--- config.mk ---
export PLATFORM = asap7
export DESIGN_NAME = bpm_beat_gen
export DESIGN_NICKNAME = d
export VERILOG_FILES = /design/src/rtl/bpm_beat_gen.sv
export SDC_FILE = /design/constraint.sdc
export NUM_CORES = 1
export LEC_CHECK = 0
export BUFFER_PORTS_ARGS = -buffer_cell BUFx2_ASAP7_75t_R
export CAP_MARGIN = 20
export CORE_UTILIZATION = 56
export CORNER = BC
export CTS_CLUSTER_SIZE = 24
export DETAILED_ROUTE_END_ITERATION = 12
export PLACE_DENSITY = 0.81
export SKIP_LAST_GASP = 1
export SLEW_MARGIN = 0
export SYNTH_ARGS = -nofsm -noshare
export SYNTH_HDL_FRONTEND = slang
export SYNTH_SLANG_ARGS = --single-unit
--- constraint.sdc ---
# times in ps, capacitances in fF
create_clock -name i_clk -period 390 [get_ports i_clk]
set_input_delay 39 -clock i_clk [delete_from_list [all_inputs] [get_ports i_clk]]
set_output_delay 39 -clock i_clk [all_outputs]
set_load 0.5 [all_outputs]
--- src/rtl/bpm_beat_gen.sv ---
// bpm_beat_gen: turns received BPM words into a metronome beat stream.
//   Range-checks each strobed tempo, converts it to a beat period in clock
//   cycles ((CLK_HZ*60)/bpm) with a 32-iteration restoring divider, then
//   emits one-cycle beats at that period with bar position and downbeat accent.
// Ports:
//   i_clk, i_reset_n      clock, synchronous active-low reset
//   i_bpm_valid, i_bpm    tempo strobe and 32-bit tempo word
//   i_enable              1 = beats run, 0 = muted with phase cleared
//   o_beat, o_accent      beat pulse, downbeat accent
//   o_beat_idx            index of the next beat in the bar
//   o_period              active beat period in clock cycles
//   o_busy                divider running
//   o_bpm_err             out-of-range tempo dropped (one-cycle pulse)
module bpm_beat_gen #(
  parameter int CLK_HZ        = 10_000_000,
  parameter int MIN_BPM       = 20,
  parameter int MAX_BPM       = 300,
  parameter int BEATS_PER_BAR = 4
) (
  input  logic        i_clk,
  input  logic        i_reset_n,
  input  logic        i_bpm_valid,
  input  logic [31:0] i_bpm,
  input  logic        i_enable,
  output logic        o_beat,
  output logic        o_accent,
  output logic [3:0]  o_beat_idx,
  output logic [31:0] o_period,
  output logic        o_busy,
  output logic        o_bpm_err
);

  localparam logic [31:0] DIVIDEND = 32'(CLK_HZ * 60);
  localparam logic [31:0] MIN_W    = 32'(MIN_BPM);
  localparam logic [31:0] MAX_W    = 32'(MAX_BPM);
  localparam logic [3:0]  LAST_IDX = 4'(BEATS_PER_BAR - 1);

  typedef enum logic [1:0] {S_IDLE, S_DIVIDE, S_RUN} state_t;

  state_t      state, state_nxt;
  logic        bpm_ok;
  logic        div_load, div_step, div_done, busy_nxt;

  logic [31:0] bpm_q;
  logic [31:0] rem, quo;
  logic [4:0]  it_cnt;
  logic [32:0] rem_sh, diff;
  logic        sub_ok;
  logic [31:0] rem_n, quo_n;

  logic [31:0] cnt;
  logic        live;   // phase is running; cleared so the next enabled cycle fires a downbeat
  logic        wrap;

  assign bpm_ok = i_bpm_valid && (i_bpm >= MIN_W) && (i_bpm <= MAX_W);

  // FSM: state register
  always_ff @(posedge i_clk) begin
    if (!i_reset_n) state <= S_IDLE;
    else            state <= state_nxt;
  end

  // FSM: next state; a valid strobe always (re)starts the division
  always_comb begin
    state_nxt = state;
    if (bpm_ok)
      state_nxt = S_DIVIDE;
    else if (state == S_DIVIDE && it_cnt == 5'd31)
      state_nxt = S_RUN;
  end

  // FSM: control outputs
  always_comb begin
    div_load = bpm_ok;
    div_step = (state == S_DIVIDE) && !bpm_ok;
    div_done = div_step && (it_cnt == 5'd31);
    busy_nxt = (state_nxt == S_DIVIDE);
  end

  // Restoring divider: shift the next dividend bit into the remainder,
  // subtract when it fits; quotient bits shift in where dividend bits left.
  assign rem_sh = {rem, quo[31]};
  assign diff   = rem_sh - {1'b0, bpm_q};
  assign sub_ok = (rem_sh >= {1'b0, bpm_q});
  assign rem_n  = sub_ok ? diff[31:0] : rem_sh[31:0];
  assign quo_n  = {quo[30:0], sub_ok};

  always_ff @(posedge i_clk) begin
    if (!i_reset_n) begin
      bpm_q     <= '0;
      rem       <= '0;
      quo       <= '0;
      it_cnt    <= '0;
      o_period  <= '0;
      o_busy    <= 1'b0;
      o_bpm_err <= 1'b0;
    end else begin
      o_bpm_err <= i_bpm_valid && !bpm_ok;
      o_busy    <= busy_nxt;
      if (div_load) begin
        bpm_q  <= i_bpm;
        rem    <= '0;
        quo    <= DIVIDEND;
        it_cnt <= '0;
      end else if (div_step) begin
        rem    <= rem_n;
        quo    <= quo_n;
        it_cnt <= it_cnt + 5'd1;
        if (div_done) o_period <= quo_n;
      end
    end
  end

  // Beat timing runs from o_period alone, so the old period keeps beating
  // during a re-divide. o_period is nonzero only once a division finished.
  // The >= compare makes a shortened period fire immediately.
  assign wrap = (cnt >= o_period - 32'd1);

  always_ff @(posedge i_clk) begin
    if (!i_reset_n) begin
      cnt        <= '0;
      live       <= 1'b0;
      o_beat     <= 1'b0;
      o_accent   <= 1'b0;
      o_beat_idx <= '0;
    end else begin
      o_beat   <= 1'b0;
      o_accent <= 1'b0;
      if (!i_enable) begin
        cnt        <= '0;
        live       <= 1'b0;
        o_beat_idx <= '0;
      end else if (o_period != '0) begin
        if (!live || wrap) begin
          o_beat     <= 1'b1;
          o_accent   <= (o_beat_idx == 4'd0);
          o_beat_idx <= (o_beat_idx == LAST_IDX) ? 4'd0 : o_beat_idx + 4'd1;
          cnt        <= '0;
          live       <= 1'b1;
        end else begin
          cnt <= cnt + 32'd1;
        end
      end
    end
  end

endmodule
# After elaboration in Yosys (flattened, before gate mapping)
# Cells that the tools add are included.
# W data, S select, Z words.
[word_totals]
register_bits = 176
input_bits = 36
out_inout_bits = 40
elab_cells = 55
[classes]
addsub = 5
order_cmp = 4
n_eq_ne = 4
muxes = 8
bitwise_logic = 2
reduce_logical = 18
[op_table]
columns = ["cell", "count"]
rows = [
  ["$mux W32", 2],
  ["$mux W30", 2],
  ["$ge A33 B32 Y1", 1],
  ["$add A32 B1 Y32 const B", 1],
  ["$ge A32 B32 Y1", 1],
  ["$ge A32 B5 Y1 const B", 1],
  ["$le A32 B9 Y1 const B", 1],
  ["$reduce_bool A32 Y1", 1],
  ["$sub A32 B1 Y32 const B", 1],
  ["$sub A32 B32 Y32", 1],
  ["$logic_and A1 B1 Y1", 6],
  ["$reduce_and A3 Y1", 2],
  ["$add A5 B1 Y5 const B", 1],
  ["$eq A5 B5 Y1 const B", 1],
  ["$add A4 B1 Y4 const B", 1],
  ["$eq A2 B1 Y1 const B", 2],
  ["$eq A4 B2 Y1 const B", 1],
  ["$logic_not A4 Y1", 1],
  ["$mux W2", 2],
  ["$mux W4", 1],
  ["$reduce_and A2 Y1", 2],
  ["$reduce_and A4 Y1", 1],
  ["$logic_not A1 Y1", 2],
  ["$not A1 Y1", 2],
  ["other kinds (4)", 4],
]

# Logic depth before layout (Yosys ltp)
# Gate-level depths: netlist of the first run.
[logic_depth]
ltp_word = 7
mapped_depth = 16
ltp_nobuf = 13

# Worst setup path before layout of the first run
# Ideal clock, no wire load.
[synth_timing]
path_kind = "flip-flop to flip-flop"
start = "reg o_period[8]"
end = "reg o_accent"
setup_time_ps = 15.3
t_arrival_ps = 361.0
required_ps = 374.7
path_slack_ps = 13.7
path_stages_with_launch = 14
n_path_buf = 2
period_less_slack_ps = 376.3
cell_sequence = "DFFHQNx1 -> BUFx2 -> AND4x1 -> AND3x1 -> BUFx2 -> AND4x1 -> XNOR2x2 -> AO221x1 -> OA21x2 -> OA221x2 -> OA211x2 -> AOI21x1 -> AND2x4 -> AND5x2"
[synth_between]
elab_chain_cells = 4
elab_cells_between_ends = 5
cone_classes = "1 x add/sub; 1 x order compare; 3 x reduce/logical"
[synth_lines]
columns = ["element", "line_no", "source"]
rows = [
  ["from (decl)", "28", "output logic [31:0] o_period,"],
  ["from (signal assigned)", "109", "if (div_done) o_period <= quo_n;"],
  ["$sub A32 B1 Y32", "117", "assign wrap = (cnt >= o_period - 32'd1);"],
  ["$ge A32 B32 Y1", "117", ""],
  ["$logic_or A1 B1 Y1", "134", "if (!live || wrap) begin"],
  ["$reduce_and A4 Y1 (no source line) *", "--", ""],
  ["to (signal assigned)", "136", "o_accent <= (o_beat_idx == 4'd0);"],
  ["to (decl)", "26", "output logic o_accent,"],
]
# Every way passes the cells marked *; elsewhere a longest branch is shown, timed or not.
# A chain may end at the register's enable or synchronous reset.

# Worst setup path after layout of the first run
[layout_timing]
start = "reg o_period[4]"
end = "reg o_accent"
# The elaborated chain is that of the path after synthesis.

==> out/metrics.yaml, run 1 <==
logic_synthesis:
  netlist_instances: 1294
  ys_warn_count: 1
  seq_area_frac_synth_pct: 30.8
  yosys.cell_types.count: 41
  syn-num-nets: 1331
  yosys_most_used_dff: "DFFHQNx1"
  yosysMostFrequentCell: "DFFHQNx1"
  avgSynthCellArea_um2: 0.129
  ys_top_cells_by_area: "DFFHQNx1 31%, XNOR2x2 9.4%, OA211x2 6.3%"
  ys_ff_latch: 176
  synthTopCellsByCount: "176 x DFFHQNx1, 131 x INVx1, 112 x NAND2x1"
  synth_area_leader_cell: "DFFHQNx1"
  netlist_area_um2: 167
  ys_async_sr_fraction_pct: 0
  netlist.area_leader.share_pct: 30.8
clock_tree:
  clk_latency_ps: 66
  clock_sinks: 176
  cts_made_buffers: 17
  cts_tree: "done"
  clk_pin_slew_ps: 16
  clockBufferDepth: 2
  h-tree-depth: 4
  cts_root_buf: "BUFx4"
  cts_resized: 0
cells_and_area:
  regArea_um2: 51.3
  area_growth_pct: 9.30
  multi_input_area_um2: 104
  n_fill_cell: 1448
  diodes: 0
  nets: 1417
  drive_gt1_share_pct: 42.3
worst_setup_path:
  crit_path_start: "o_period[4]"
  crit_path_frequent_cell: "AND4x1"
  slowest_stage: "DFFHQNx1"
  worstReg2RegStart: "o_period[4]"
  cp_num_cells: 13
  cp_num_buf_inv: 2
  crit_path_end_kind: "flip-flop"
  cp.arrival_ps: 423
  max_stage_delay_ps: 50
  path_cells: "AND4x1, AND4x1, BUFx3, AND4x1, AO21x1, AOI221x1, OA21x2, OA221x2, OA211x2, AOI21x1, BUFx6f, AND2x4, AND5x2"
  critPathLaunchType: "flip-flop"
  worstSetupPathType: "flip-flop to flip-flop"
  path_max_fanout: 10
  critPathTopFamily: "simple AND/OR/NAND/NOR gates"
  reg2regPathDepth: 13
  critPathRequiredTime_ps: 446
floorplan:
  die_x_um: 19.2
  dieArea_um2: 370
  initial_core_util_pct: 57.0
  die_h_um: 19.2
  fp.coreArea_um2: 292
  placementRows: 63
  pin_count: 76
grt:
  grt_pass1_wl_mm: 5.00
  grt_use_total_pct: 10.2
  grt_max_degree: 48
  grt_pass1_vias: 10600
  gr-total-overflow: 0
route:
  wl_m4_um: 250
  drcViolationCount: 0
  drt-vias-per-instance: 7.68
  wirelength_m2_mm: 1.16
  vias: 11700
  drt-initial-drc-count: 302
  ant_nets: 0
  dr_wl_m3_mm: 1.62
  drt_wl_total_mm: 3.11
  top_layer_used: "M5"
  firstDrtPassIters: 4
  wire_per_inst_um: 2.04
timing:
  hold_viol: 0
  final.min_clock_period_ps: 367
  finalMaxSlewViolations: 0
  worst_slack_ps: 23.0
  final.period_utilization_pct: 94.1
  tightest_slew_ps: 111
  holdWs_ps: 6.79
  setup_viol: 0
  rsz0062_at_grt: "no"
  max_freq_ghz: 2.73
  slew_headroom_pct: 65.4
  finalClockSkew_ps: 5.32
  setup-tns-final_ps: 0
status:
  status: "complete, no violations"
place:
  finalWeightedCongestion: 0.558
  port_buffers: 75
  post-place-ws_ps: 10.2
  dp_hpwl_mm: 2.30
power:
  p_leak_uw: 0.137
  ir_drop_mv: 4.42
  total_power_uw: 1320
  p_per_area_mw_per_mm2: 7240
hold_path:
  hp-start: "i_bpm_valid"
  min_delay_path_depth: 4
  hp-class: "input pin to flip-flop"
run:
  max-cap-violations: 0
final timing paths:
path | end | slack, ps
setup / recovery | o_accent | 23
hold / removal | o_bpm_err | 7
setup reg to reg | o_accent | 23
hold reg to reg | o_accent | 42
worst register-to-register path, delay by kind of cell (launching register included):
kind                   cells  stage delay [ps]
flip-flops                 1               50
buffers and inverters      2               46
AND/OR/NAND/NOR            5              142
AO/OA/AOI/OAI              6              121
cell families after synthesis:
kind of cell             synth area share (%)
AND/OR/NAND/NOR                          26.2
AO/OA/AOI/OAI                            23.1
buffers and inverters                    6.89
flip-flops                               30.8
adder cells (fa/ha/maj)                  1.30
XOR/XNOR                                 11.8
metrics by stage:
stage / utilization (%) / cells / cell area, um2
after global routing: 62.3 / 1519 / 182
after detailed placement: 59.8 / 1474 / 175
after global placement: 59.8 / 1474 / 175
final: 62.3 / 1519 / 182
after CTS: 62.3 / 1518 / 182
after floorplan: - / 1294 / 167
final cells by class:
type	count	share of cell area (%)
sequential	176	28.2
tap	126	2.02
timing repair buffer	140	6.09
clock buffer	17	1.85
clock inverter	15	1.70
multi-input combinational	914	57.0
inverter	131	3.15
state kept, by name (all words and copies together), names as in the netlist:
register / flops
o_period: 32
o_beat: 1
bpm_q: 32
live: 1
o_accent: 1
rem: 32
cnt: 32
state: 2
it_cnt: 5
o_beat_idx: 4
o_bpm_err: 1
quo: 32
o_busy: 1
metal layers:
layer / vias up / GRT usage, %
M1: 4678 / -
M2: 6354 / 23.3
M3: 563 / 22.2
M4: 66 / 1.85
M5: 0 / 2.14
M6: 0 / 0
M7: - / 0
placed cells by master (no fill, tap or decap), types with 3 or more instances in the layout:
cell        n
AND2x2     79
AND2x4     10
AND3x1     55
AND3x2     21
AND4x1     32
AND5x1      8
AND5x2      5
AO21x1     66
AO221x1     9
AO22x1     12
AO32x1      8
AOI211x1    7
AOI21x1    25
AOI221x1   23
AOI22x1     6
BUFx10     16
BUFx2      87
BUFx3      51
DFFHQNx1  176
INVx1     131
INVx6       4
INVx8       3
MAJx2      15
NAND2x1   112
NAND3x1     9
NOR2x1     31
OA211x2    90
OA21x2     46
OA22x2      3
OAI21x1    22
OR2x2      22
OR3x1      51
OR4x1      11
OR5x1       6
XNOR2x2    98
XOR2x2     23
where the power goes:
part | switching, uW | internal (uW) | total (uW)
combinational | 17.1 | 11.6 | 28.8
clock | 328 | 283 | 611
sequential | 0.0541 | 679 | 679
what timing repair did:
action | in CTS | in global routing
endpoints found under the hold margin | 11 | 0
setup endpoints to repair | 0 | 8
hold buffers | 12 | 0
setup buffers | 0 | 1
Note: power is estimated with default switching activity, not from simulation.
==> run 2, diff against run 1 <==
--- a/config.mk
+++ b/config.mk
@@ -11,7 +11,8 @@
 export CORNER = BC
 export CTS_CLUSTER_SIZE = 24
 export DETAILED_ROUTE_END_ITERATION = 12
-export PLACE_DENSITY = 0.81
+export PLACE_DENSITY = 0.76
+export SKIP_CTS_REPAIR_TIMING = 1
 export SKIP_LAST_GASP = 1
 export SLEW_MARGIN = 0
 export SYNTH_ARGS = -nofsm -noshare
==> run 2 against run 1 <==
  * Combinational power hardly changed
  * Worst setup slack worse by 1.5 ps
  * Register-to-register slack worse by 2 ps
  * Fmax is 0.41% lower
  * Critical path depth is 1 higher
  * Non-clock buffer count is 4 higher
  * Critical path type unchanged
  * Clock power is 8.3% higher
  * Core utilization is 0.25 points higher
==> out/metrics.yaml, run 2 (synthesis results as in run 1) <==
timing:
  setup_viol: 0  # unchanged
  setup-tns-final_ps: 0  # unchanged
  max_freq_ghz: 2.71  # was 2.73 GHz
  final.period_utilization_pct: 94.5  # was 94.1%
  finalClockSkew_ps: 5.25  # was 5.32 ps
  finalMaxSlewViolations: 0  # unchanged
  rsz0062_at_grt: "no"  # unchanged
  tightest_slew_ps: 113  # was 111 ps
  hold_viol: 0  # unchanged
  slew_headroom_pct: 64.6  # was 65.4%
  final.min_clock_period_ps: 368  # was 367 ps
cells_and_area:
  drive_gt1_share_pct: 42.5  # was 42.3%
  regArea_um2: 51.3  # unchanged
  multi_input_area_um2: 104  # about the same
  final_cell_mix: "176 x DFFHQNx1, 131 x INVx1, 112 x NAND2x1"  # unchanged
  finalInstanceArea_um2: 183  # was 182 um2
  diodes: 0  # unchanged
  area_growth_pct: 9.73  # was 9.30%
  instances_no_fill: 1523  # was 1519
  nets: 1421  # was 1417
  n_fill_cell: 1470  # was 1448
  final_common_cell: "DFFHQNx1"  # unchanged
  post-route-util_pct: 62.6  # was 62.3%
clock_tree:
  clock_sinks: 176  # unchanged
  clockBufferDepth: 2  # unchanged
  cts_tree: "done"  # unchanged
  clk_pin_slew_ps: 16  # about the same
  cts_made_buffers: 17  # unchanged
  clk_latency_ps: 66  # about the same
  h-tree-depth: 4  # unchanged
  cts_root_buf: "BUFx4"  # unchanged
route:
  vias: 11600  # was 11700
  wl_m4_um: 204  # was 250 um
  ant_nets: 0  # unchanged
  wire_per_inst_um: 2.00  # was 2.04 um
  drcViolationCount: 0  # unchanged
  drt-initial-drc-count: 248  # was 302
  drt-vias-per-instance: 7.61  # was 7.68
  firstDrtPassIters: 4  # unchanged
  drt_wl_total_mm: 3.05  # was 3.11 mm
  wirelength_m2_mm: 1.17  # was 1.16 mm
  dr_wl_m3_mm: 1.62  # about the same
power:
  total_power_uw: 1370  # was 1320 uW
  ir_drop_mv: 3.71  # was 4.42 mV
  p_leak_uw: 0.138  # was 0.137 uW
  p_per_area_mw_per_mm2: 7500  # was 7240 mW/mm2
worst_setup_path:
  slowest_stage: "DFFHQNx1"  # unchanged
  cp_num_buf_inv: 3  # was 2
  critPathRequiredTime_ps: 446  # about the same
  crit_end: "o_beat_idx[3]"  # was o_accent
  critPathLaunchType: "flip-flop"  # unchanged
  crit_path_end_kind: "flip-flop"  # unchanged
  reg2reg_slack_ps: 22  # was 23 ps
  worstSetupPathType: "flip-flop to flip-flop"  # unchanged
  reg2regPathDepth: 14  # was 13
  cp_num_cells: 14  # was 13
  max_stage_delay_ps: 52  # was 50 ps
  cp.arrival_ps: 425  # was 423 ps
  crit_path_start: "o_period[4]"  # unchanged
  critPathTopFamily: "compound AO/OA/AOI/OAI gates"  # was simple AND/OR/NAND/NOR gates
  path_max_fanout: 9  # was 10
  r2r_end: "o_beat_idx[3]"  # was o_accent
  path_cells: "AND4x1, AND4x2, BUFx3, AND4x1, AO21x1, AOI221x1, OA21x2, OA221x2, OA211x2, AOI21x1, BUFx6f, BUFx3, AO21x1, AND3x1"  # was AND4x1, AND4x1, BUFx3, AND4x1, AO21x1, AOI221x1, OA21x2, OA221x2, OA211x2, AOI21x1, BUFx6f, AND2x4, AND5x2
  worstReg2RegStart: "o_period[4]"  # unchanged
grt:
  grt_pass1_vias: 10700  # was 10600
  grt_pass1_wl_mm: 4.91  # was 5.00 mm
  grt_use_total_pct: 10.0  # was 10.2%
  gr-total-overflow: 0  # unchanged
  grt_max_degree: 44  # was 48
run:
  max-cap-violations: 0  # unchanged
hold_path:
  hp-class: "input pin to flip-flop"  # unchanged
status:
  status: "complete, no violations"  # unchanged
floorplan:
  die_x_um: 19.2  # unchanged
  pin_count: 76  # unchanged
  dieArea_um2: 370  # unchanged
  initial_core_util_pct: 57.0  # unchanged
  placementRows: 63  # unchanged
  die_h_um: 19.2  # unchanged
  fp.coreArea_um2: 292  # unchanged
place:
  port_buffers: 75  # unchanged
  dpl_cell_area_um2: 175  # about the same
  finalWeightedCongestion: 0.568  # was 0.558
  place_inst: 1478  # was 1474
  dp_hpwl_mm: 2.30  # about the same
==> run 2: changes by cell type in the layout (fill, tap and decap cells not counted), moves of 2 or more <==
cell,delta
BUFx24,+2
BUFx3,+5
CKINVDCx5p33,+2
CKINVDCx8,-2
INVx8,-3
==> run 2: worst min path at each step <==
stage	from	to	slack (ps)	cells past startpoint
CTS	i_bpm_valid	o_bpm_err	-18	2
floorplan	i_bpm_valid	o_bpm_err	38	1
finish	i_bpm_valid	o_bpm_err	8	4
detailed placement	o_beat_idx[3]	o_accent	43	1
global placement	o_beat_idx[3]	o_accent	42	1
global route	i_bpm_valid	o_bpm_err	4	4
==> run 2: tightest hold or removal path: stages <==
cell,delay (ps)
BUFx2,11
BUFx2,13
BUFx2,12
AND3x1,10
==> run 2: stage by stage <==
step	hold slack, ps	setup WS (ps)
2_1_floorplan	38.5	13.7
3_3_place_gp	42.4	4.91
3_5_place_dp	42.6	1.47
4_1_cts	-17.9	-1.87
5_1_grt	4.32	11.7
6_report	7.85	21.5
==> run 2: layout make-up <==
type                       instances  share of cell area [%]
multi-input combinational        914                    56.8
tap                              126                    2.01
clock inverter                    11                    1.28
inverter                         131                    3.13
timing repair buffer             144                    6.23
clock buffer                      21                    2.49
sequential                       176                    28.1
==> run 2: power breakdown <==
group          leakage (uW)  total [uW]  internal [uW]  switching (uW)
sequential           0.0290         679            679          0.0549
clock               0.00546         662            357             305
combinational         0.103        28.8           11.6            17.2
total                 0.138        1370           1050             323
==> run 2: per-layer routing <==
metal	track usage [%]	share of wire (%)	up-vias
M1	-	-	4686
M2	22.1	38	6375
M3	22.1	53	455
M4	1.87	6.7	69
M5	2.21	2.1	2
M6	0	0	0
M7	0	0	-
==> run 3, diff against run 2 <==
--- a/config.mk
+++ b/config.mk
@@ -7,11 +7,12 @@
 export LEC_CHECK = 0
 export BUFFER_PORTS_ARGS = -buffer_cell BUFx2_ASAP7_75t_R
 export CAP_MARGIN = 20
-export CORE_UTILIZATION = 56
+export CORE_MARGIN = 1
+export CORE_UTILIZATION = 40
 export CORNER = BC
+export CTS_BUF_LIST = BUFx16f_ASAP7_75t_R
 export CTS_CLUSTER_SIZE = 24
 export DETAILED_ROUTE_END_ITERATION = 12
-export PLACE_DENSITY = 0.76
 export SKIP_CTS_REPAIR_TIMING = 1
 export SKIP_LAST_GASP = 1
 export SLEW_MARGIN = 0
==> run 3 against run 2 <==
  * Worst hold slack gained 1.9 ps
  * Via count is essentially flat
  * Fmax shrank 2.4%
  * Sequential share of layout area shrank 0.44 points
  * Critical path depth shrank 1
  * Cell count grew 1.1%
  * Register-to-register slack lost 9 ps
  * Routed wire length grew 5.8%
  * Clock power grew 27%
==> out/metrics.yaml, run 3 (synthesis results as in run 1) <==
status:
  status: "complete, no violations"  # unchanged
timing:
  setup_viol: 0  # unchanged
  final.min_clock_period_ps: 377  # was 368 ps
  rsz0062_at_grt: "no"  # unchanged
  finalClockSkew_ps: 9.06  # was 5.25 ps
  tightest_slew_ps: 112  # was 113 ps
  max_freq_ghz: 2.65  # was 2.71 GHz
  final.period_utilization_pct: 96.8  # was 94.5%
  worst_slack_ps: 12.6  # was 21.5 ps
  finalMaxSlewViolations: 0  # unchanged
  hold_viol: 0  # unchanged
  slew_headroom_pct: 65.1  # was 64.6%
  setup-tns-final_ps: 0  # unchanged
grt:
  grt_use_total_pct: 7.84  # was 10.0%
  grt_pass1_wl_mm: 5.20  # was 4.91 mm
  gr-total-overflow: 0  # unchanged
  grt_pass1_vias: 10700  # about the same
  grt_max_degree: 51  # was 44
worst_setup_path:
  worstReg2RegStart: "o_period[4]"  # unchanged
  cp.arrival_ps: 419  # was 425 ps
  critPathLaunchType: "flip-flop"  # unchanged
  crit_end: "o_accent"  # was o_beat_idx[3]
  crit_path_end_kind: "flip-flop"  # unchanged
  reg2regPathDepth: 13  # was 14
  reg2reg_slack_ps: 13  # was 22 ps
  worstSetupPathType: "flip-flop to flip-flop"  # unchanged
  r2r_end: "o_accent"  # was o_beat_idx[3]
  crit_path_start: "o_period[4]"  # unchanged
  critPathRequiredTime_ps: 431  # was 446 ps
  path_max_fanout: 9  # unchanged
place:
  finalWeightedCongestion: 0.552  # was 0.568
  dp_hpwl_mm: 2.45  # was 2.30 mm
  post-place-ws_ps: 9.80  # was 1.47 ps
  port_buffers: 75  # unchanged
floorplan:
  fp.coreArea_um2: 412  # was 292 um2
  die_x_um: 22.4  # was 19.2 um
  pin_count: 76  # unchanged
  die_h_um: 22.4  # was 19.2 um
  initial_core_util_pct: 40.4  # was 57.0%
  placementRows: 75  # was 63
  dieArea_um2: 502  # was 370 um2
route:
  drt-vias-per-instance: 7.53  # was 7.61
  wire_per_inst_um: 2.10  # was 2.00 um
  wirelength_m2_mm: 1.35  # was 1.17 mm
  dr_wl_m3_mm: 1.65  # was 1.62 mm
  ant_nets: 0  # unchanged
  firstDrtPassIters: 6  # was 4
  drt-initial-drc-count: 219  # was 248
  wl_m4_um: 165  # was 204 um
  vias: 11600  # about the same
  drcViolationCount: 0  # unchanged
  drt_wl_total_mm: 3.23  # was 3.05 mm
cells_and_area:
  n_fill_cell: 2055  # was 1470
  nets: 1414  # was 1421
  diodes: 0  # unchanged
  drive_gt1_share_pct: 42.2  # was 42.5%
  area_growth_pct: 11.5  # was 9.73%
  post-route-util_pct: 45.0  # was 62.6%
  final_common_cell: "DFFHQNx1"  # unchanged
  final_cell_mix: "176 x DFFHQNx1, 131 x INVx1, 112 x NAND2x1"  # unchanged
clock_tree:
  cts_tree: "done"  # unchanged
  clockBufferDepth: 2  # unchanged
  clock_sinks: 176  # unchanged
  clk_latency_ps: 53  # was 66 ps
  h-tree-depth: 4  # unchanged
  clk_pin_slew_ps: 13  # was 16 ps
  cts_made_buffers: 17  # unchanged
  cts_root_buf: "BUFx16f"  # was BUFx4
power:
  total_power_uw: 1550  # was 1370 uW
  p_leak_uw: 0.140  # was 0.138 uW
  ir_drop_mv: 6.55  # was 3.71 mV
  p_per_area_mw_per_mm2: 8350  # was 7500 mW/mm2
hold_path:
  hp-class: "input pin to flip-flop"  # unchanged
  min_delay_path_depth: 2  # was 4
run:
  max-cap-violations: 0  # unchanged
==> run 3: power by group <==
group | internal, uW | switching [uW]
clock | 483 | 361
sequential | 681 | 0.0562
combinational | 9.71 | 16.5
==> run 3: per-layer routing <==
layer	GRT usage, %	share of wire (%)	vias to the layer above
M5	1.63	2.0	0
M2	18.2	42	6434
M4	1.77	5.1	80
M3	16.4	51	407
M7	0	0	-
M6	0	0	0
M1	-	-	4671
==> run 3: area by class of cell <==
| cell class | count | area [um2] | area share, % |
|---|---|---|---|
| multi-input combinational | 914 | 104 | 55.9 |
| sequential | 176 | 51.3 | 27.6 |
| timing repair buffer | 137 | 10.9 | 5.89 |
| clock buffer | 19 | 6.09 | 3.28 |
| inverter | 131 | 5.73 | 3.09 |
| tap | 150 | 4.37 | 2.36 |
| clock inverter | 13 | 3.48 | 1.88 |
==> run 3: worst min-delay path by stage <==
stage               slack (ps)   endpoint          start
floorplan                   38  o_bpm_err    i_bpm_valid
global placement            42   o_accent  o_beat_idx[3]
detailed placement          42   o_accent  o_beat_idx[3]
CTS                         -3  o_bpm_err    i_bpm_valid
global route                 8   bpm_q[6]       i_bpm[6]
finish                      10   bpm_q[5]       i_bpm[5]
==> run 3: metrics by stage <==
step | cells | hold WS (ps) | cell area (um2)
3_3_place_gp | 1507 | 42.3 | 176
6_report | 1540 | 9.72 | 186
5_1_grt | 1540 | 8.05 | 186
4_1_cts | 1539 | -3.49 | 186
2_1_floorplan | 1294 | 38.5 | 167
3_5_place_dp | 1507 | 42.3 | 176
==> run 3: worst max-delay path: stages (launching register included) <==
cell      delay (ps)
DFFHQNx1          47
BUFx3             20
AND4x1            29
AND3x1            26
AND4x1            33
XNOR2x2           31
AO221x1           25
OA21x2            18
OA221x2           23
OA211x2           26
AOI21x1           15
BUFx3             24
AND2x4            17
AND5x2            28
